==> config.mk <==
export PLATFORM = ihp-sg13g2
export DESIGN_NAME = serial_subtractor_nbits
export DESIGN_NICKNAME = d
export VERILOG_FILES = /design/src/rtl/serial_subtractor_nbits.sv
export SDC_FILE = /design/constraint.sdc
export NUM_CORES = 1
export LEC_CHECK = 0
export BUFFER_PORTS_ARGS = -buffer_cell sg13g2_buf_2
export CAP_MARGIN = 20
export CORE_MARGIN = 20
export CORE_UTILIZATION = 50
export CTS_CLUSTER_SIZE = 7
export DETAILED_ROUTE_END_ITERATION = 10
export GPL_ROUTABILITY_DRIVEN = 0
export PLACE_DENSITY_LB_ADDON = 0.2
export SYNTH_ARGS = -nofsm -noshare
export SYNTH_HDL_FRONTEND = slang
export SYNTH_SLANG_ARGS = --single-unit
export TNS_END_PERCENT = 10
==> constraint.sdc <==
create_clock -name clk_i -period 1.7 [get_ports clk_i]
set_input_delay 0.425 -clock clk_i [delete_from_list [all_inputs] [get_ports clk_i]]
set_output_delay 0.425 -clock clk_i [all_outputs]
set_load 0.03 [all_outputs]
==> src/rtl/serial_subtractor_nbits.sv <==
// rtl/serial_subtractor_nbits.sv - bit-serial LSB-first subtractor with borrow, overflow and zero flags
//
// Purpose: computes a - b one bit per clock over width RUN cycles and then
// presents the result with a one-cycle done pulse.
//
// Ports:
//   clk_i    in   clock, rising-edge
//   rst_i    in   synchronous active-high reset
//   start_i  in   request a subtraction (accepted only in IDLE)
//   a_i      in   minuend   [width-1:0]
//   b_i      in   subtrahend [width-1:0]
//   s_o      out  difference a - b mod 2^width (held until next completion)
//   bout_o   out  borrow out (a < b unsigned)
//   ovf_o    out  signed overflow of a - b
//   zero_o   out  difference is all zeros
//   busy_o   out  high in RUN and DONE
//   done_o   out  one-cycle pulse when a new result is presented
module serial_subtractor_nbits #(
    parameter int width = 8
) (
    input  logic             clk_i,
    input  logic             rst_i,
    input  logic             start_i,
    input  logic [width-1:0] a_i,
    input  logic [width-1:0] b_i,
    output logic [width-1:0] s_o,
    output logic             bout_o,
    output logic             ovf_o,
    output logic             zero_o,
    output logic             busy_o,
    output logic             done_o
);

    localparam int cnt_w = $clog2(width + 1);

    typedef enum logic [1:0] {
        IDLE = 2'd0,
        RUN  = 2'd1,
        DONE = 2'd2
    } state_t;

    state_t             state_q;
    state_t             state_d;
    logic [width-1:0]   a_sh;
    logic [width-1:0]   b_sh;
    logic [width-1:0]   res_sh;
    logic               a_msb;
    logic               b_msb;
    logic               borrow;
    logic [cnt_w-1:0]   cnt;

    logic               diff_bit;
    logic               borrow_nxt;
    logic               last_bit;
    logic [width-1:0]   res_next;

    // Full-subtractor cell on the current LSB of the operand shift registers.
    assign diff_bit   = a_sh[0] ^ b_sh[0] ^ borrow;
    assign borrow_nxt = (~a_sh[0] & b_sh[0]) | (~(a_sh[0] ^ b_sh[0]) & borrow);
    // Bits enter at the MSB end so bit k settles at position k after width shifts.
    assign res_next   = {diff_bit, res_sh[width-1:1]};
    assign last_bit   = (cnt == cnt_w'(width - 1));

    assign busy_o = (state_q != IDLE);
    assign done_o = (state_q == DONE);

    always_comb begin
        state_d = state_q;
        case (state_q)
            IDLE:    if (start_i) state_d = RUN;
            RUN:     if (last_bit) state_d = DONE;
            DONE:    state_d = IDLE;
            default: state_d = IDLE;
        endcase
    end

    always_ff @(posedge clk_i) begin
        if (rst_i) begin
            state_q <= IDLE;
        end else begin
            state_q <= state_d;
        end
    end

    always_ff @(posedge clk_i) begin
        if (rst_i) begin
            a_sh   <= '0;
            b_sh   <= '0;
            res_sh <= '0;
            a_msb  <= 1'b0;
            b_msb  <= 1'b0;
            borrow <= 1'b0;
            cnt    <= '0;
            s_o    <= '0;
            bout_o <= 1'b0;
            ovf_o  <= 1'b0;
            zero_o <= 1'b0;
        end else begin
            case (state_q)
                IDLE: begin
                    if (start_i) begin
                        a_sh   <= a_i;
                        b_sh   <= b_i;
                        // Operand sign bits are shifted out during RUN, so keep copies for overflow.
                        a_msb  <= a_i[width-1];
                        b_msb  <= b_i[width-1];
                        res_sh <= '0;
                        borrow <= 1'b0;
                        cnt    <= '0;
                    end
                end
                RUN: begin
                    a_sh   <= a_sh >> 1;
                    b_sh   <= b_sh >> 1;
                    res_sh <= res_next;
                    borrow <= borrow_nxt;
                    if (!last_bit) begin
                        cnt <= cnt + 1'b1;
                    end
                    // Visible outputs change only as the last bit completes.
                    if (last_bit) begin
                        s_o    <= res_next;
                        bout_o <= borrow_nxt;
                        ovf_o  <= (a_msb ^ b_msb) & (a_msb ^ res_next[width-1]);
                        zero_o <= (res_next == '0);
                    end
                end
                default: ;
            endcase
        end
    end

endmodule

Word-level counts from Yosys, hierarchy flattened

Cells that the tools add are included.

Add/sub/neg operators: 1
Eq/ne operators: 6
Multiplexer cells: 14
Bitwise operators: 10
Reductions and logical operators: 9

Operators by type and width:

| cell                                                                  | count |
|---|---|
| 8-bit one-hot mux with 2 select lines                                 | 3 |
| 8-bit two-way mux                                                     | 3 |
| 8-bit zero test                                                       | 1 |
| 4-bit two-way mux                                                     | 2 |
| 4-bit one-hot mux with 2 select lines                                 | 1 |
| 2-bit AND reduction                                                   | 4 |
| 2-bit != test, second input constant                                  | 3 |
| 4-bit by 1-bit adder with 4-bit output, second input constant         | 1 |
| 4-bit by 3-bit equality test with 1-bit output, second input constant | 1 |
| 2-bit two-way mux                                                     | 2 |
| 2-bit one-hot mux with 2 select lines                                 | 1 |
| 2-bit nonzero test                                                    | 2 |
| 1-bit XOR                                                             | 4 |
| 1-bit bitwise AND                                                     | 3 |
| 3-bit AND reduction                                                   | 1 |
| 2-bit by 1-bit equality test with 1-bit output, second input constant | 1 |
| 2-bit equality test, second input constant                            | 1 |
| 2-bit zero test                                                       | 1 |
| 1-bit NOT                                                             | 2 |
| 1-bit one-hot mux with 2 select lines                                 | 1 |
| 1-bit two-way mux                                                     | 1 |
| 1-bit bitwise OR                                                      | 1 |

Flip-flop bits (word level): 44
Input port bits: 19
Output and inout bits: 13
Word-level logic and storage cells: 52

Logic depth before layout (Yosys ltp)

Word-level depth: 5
Depth in mapped cells: 7
Mapped depth without buffers: 4

Worst setup path after synthesis

No wires, ideal clock.

Path type: register to output
From: register state_q[1]
To: output done_o
Arrival time: 0.666 ns
Required time: 1.275 ns
Setup slack: 0.609 ns
Cell stages (with the launch flop): 4
Path buffers: 2
Cell sequence: dfrbpq_1 -> buf_8 -> buf_1 -> nor2b_1

Word-level cells in the longest chain between the ends: 1

Ends and longest elaborated chain:

| item                   | RTL line | text |
|---|---|---|
| start, declared        | 42       | `state_t state_q;` |
| start signal, assigned | 81       | `state_q <= state_d;` |
| 2-bit equality test    | 65       | `assign done_o = (state_q == DONE);` |
| end, declared          | 31       | `output logic done_o` |

Every way passes these cells.

Worst setup path after layout

From: register state_q[0]
To: output done_o

Same word-level chain as after synthesis.

==> flow_metrics.py <==
metrics = {
    "outcome": {
        "status": "completed",
    },
    "die": {
        "die_area_sq_um": 16900,
        "die_x_um": 130,
        "dieHeight_um": 130,
        "fp-row-count": 23,
        "coreArea_sq_um": 7760,
        "initial_core_util": 0.520,
        "ioPinCount": 32,
        "n_tap_cell": 0,
    },
    "timing": {
        "max_freq_mhz": 702,
        "drv_fanout": 0,
        "tightestPinTransition_ns": 0.310,
        "rsz0062_at_grt": "no",
        "period_share": 0.838,
        "fin_skew_ns": 0.00360,
        "hold_viol_final": 0,
        "slew_headroom": 0.876,
        "slew_viol_final": 0,
        "fin_crit_ns": 1.43,
        "finalSetupViolCount": 0,
        "finalSetupTns_ns": 0,
    },
    "cts": {
        "cts_made_buffers": 9,
        "cts_tree": "done",
        "clockBufferDepth": 2,
        "cts_sinks": 43,
        "cts_setup_buffers": 0,
        "cts-root-buf": "buf_4",
        "ctsHoldBuffers": 0,
        "htree_levels": 3,
        "clock_latency_ns": 0.23,
        "cts_resized": 0,
        "clk_pin_slew_worst_paths_ns": 0.05,
    },
    "synthesis": {
        "syn_avg_cell_area_sq_um": 15.7,
        "netlist_area_sq_um": 4040,
        "yosysWarnings": 1,
        "yosysUniqueCellTypes": 29,
        "synth-seq-cells": 43,
        "synth_ff_type": "dfrbpq_1",
        "seq_area_frac_synth": 0.522,
        "synth_cells": 257,
    },
    "global_route": {
        "grt-ovfl-total": 0,
        "antenna_found_initial": 0,
        "grt_pass1_vias": 1887,
        "grt_max_degree": 9,
        "grt_pass1_wl_um": 11100,
        "grtUsageTotal": 0.0572,
    },
    "cells_and_area": {
        "layout_commonest_cell": "nor2_1",
        "nNetsFinal": 362,
        "layout-drive-gt1-share": 0.179,
        "area_delta_synth_final_pct": 17.5,
        "postLayoutCoreUtil": 0.611,
        "diodes": 0,
        "layout_common_cells": "60 x nor2_1, 43 x dfrbpq_1, 43 x tiehi, 33 x buf_2, 21 x a21oi_1",
    },
    "worst_hold_path": {
        "min_path_type": "flip-flop to flip-flop",
        "min_delay_path_depth": 2,
        "min_from": "zero_o$_SDFFE_PP0P_",
        "holdPathEnd": "zero_o$_SDFFE_PP0P_",
    },
    "drt": {
        "route.antenna.remaining_nets": 0,
        "drc": 0,
        "first_pass_iters": 4,
        "wirelength_um": 6590,
        "num_vias": 1802,
        "via_per_inst": 5.21,
        "drt_iter0_drc": 90,
        "wl_per_cell_um": 19.0,
    },
    "job": {
        "cap_violations": 0,
    },
    "placement": {
        "portBuffers": 31,
        "dp_hpwl_um": 5050,
    },
    "critical_path": {
        "regToRegEndpoint": "res_sh[7]$_SDFFE_PP0P_",
        "critPathKind": "flip-flop to primary output",
        "reg2reg_setup_slack_ns": 0.41,
        "worst-path-max-fanout": 8,
        "setup.worst_path.start_class": "flip-flop",
        "reg2reg_depth": 6,
        "arrival_ns": 1.00,
        "crit_path_end_kind": "primary output",
        "r2r-start": "state_q[1]$_SDFFE_PP0P_",
        "critPathRequiredTime_ns": 1.27,
    },
    "pwr": {
        "power_leakage_nw": 203,
        "powerDensity_nw_per_um2": 428,
        "irDropWorstVdd_uv": 3250,
    },
}
critical path, stage by stage (launching register included):
cell and delay [ns]:
dfrbpq_1 0.22, buf_1 0.19, buf_1 0.19, nor2b_1 0.06, buf_2 0.11
metrics by stage:
step / cell area, sq um / power [mW] / setup WS (ns) / cells / hold slack (ns)
floorplan: 4340 / 1.57 / 0.609 / 299 / 0.278
global placement: 4580 / 1.61 / 0.435 / 332 / 0.283
detailed placement: 4580 / 1.61 / 0.405 / 332 / 0.289
CTS: 4740 / 2.04 / 0.251 / 346 / 0.302
global route: 4740 / 2.11 / 0.184 / 346 / 0.322
finish: 4740 / 2.03 / 0.275 / 346 / 0.297
state kept, by name, indices dropped and copies added (netlist names), 2 cells and up:
register / count
res_sh: 7
s_o: 8
b_sh: 8
a_sh: 8
state_q: 2
cnt: 4
worst max path at each step:
stage / from / end / slack, ns / cells past startpoint
after global routing: state_q[0]$_SDFFE_PP0P_ / done_o / 0.18 / 4
final: state_q[0]$_SDFFE_PP0P_ / done_o / 0.27 / 4
after detailed placement: start_i / cnt[2]$_SDFFE_PP0P_ / 0.41 / 6
after global placement: state_q[1]$_SDFFE_PP0P_ / res_sh[6]$_SDFFE_PP0P_ / 0.43 / 6
after CTS: state_q[0]$_SDFFE_PP0P_ / done_o / 0.25 / 4
after floorplan: state_q[1]$_SDFFE_PP0P_ / done_o / 0.61 / 3
final cells by class:
cell class / count / area, sq um
clock inverter: 5 / 27.2
multi-input combinational: 184 / 1680
inverter: 11 / 59.9
tie: 43 / 312
sequential: 43 / 2110
fill: 434 / 3020
timing repair buffer: 51 / 430
clock buffer: 9 / 131
power breakdown:
| part | switching, mW | total, mW | internal (mW) |
|---|---|---|---|
| Sequential | 0.0208 | 1.44 | 1.42 |
| Combinational | 0.0976 | 0.158 | 0.0604 |
| Clock | 0.230 | 0.434 | 0.203 |
| Total | 0.349 | 2.03 | 1.68 |
kinds of logic after synthesis:
kind of cell,share of synthesized area
AOI/OAI and AO/OA,0.148
other,0.00180
buffers and inverters,0.0607
muxes,0.00450
and+or+nand+nor,0.256
DFF,0.522
xor gates and xnor gates,0.00720
synthesized netlist by cell type (3+ instances only):
| library cell | instances | area share |
|---|---|---|
| a22oi_1 | 15 | 0.040 |
| nand2b_1 | 5 | 0.011 |
| nor2_1 | 60 | 0.11 |
| buf_2 | 4 | 0.0090 |
| nor2b_1 | 10 | 0.022 |
| dfrbpq_1 | 43 | 0.52 |
| inv_1 | 11 | 0.015 |
| nand2_2 | 8 | 0.022 |
| nand3_1 | 3 | 0.0067 |
| a21oi_1 | 21 | 0.047 |
| o21ai_1 | 14 | 0.031 |
| a21oi_2 | 8 | 0.029 |
| and2_1 | 3 | 0.0067 |
| nor4_1 | 7 | 0.019 |
| buf_1 | 10 | 0.018 |
| nand2_1 | 17 | 0.031 |
layer usage:
metal   vias to the layer above  track usage  wire (um)
Metal5                        -            0          0
Metal4                        0            0         98
Metal3                       26       0.0904       2950
Metal2                      755        0.145       3540
Metal1                     1021            -          -
Power figures use the tool's default switching activity.
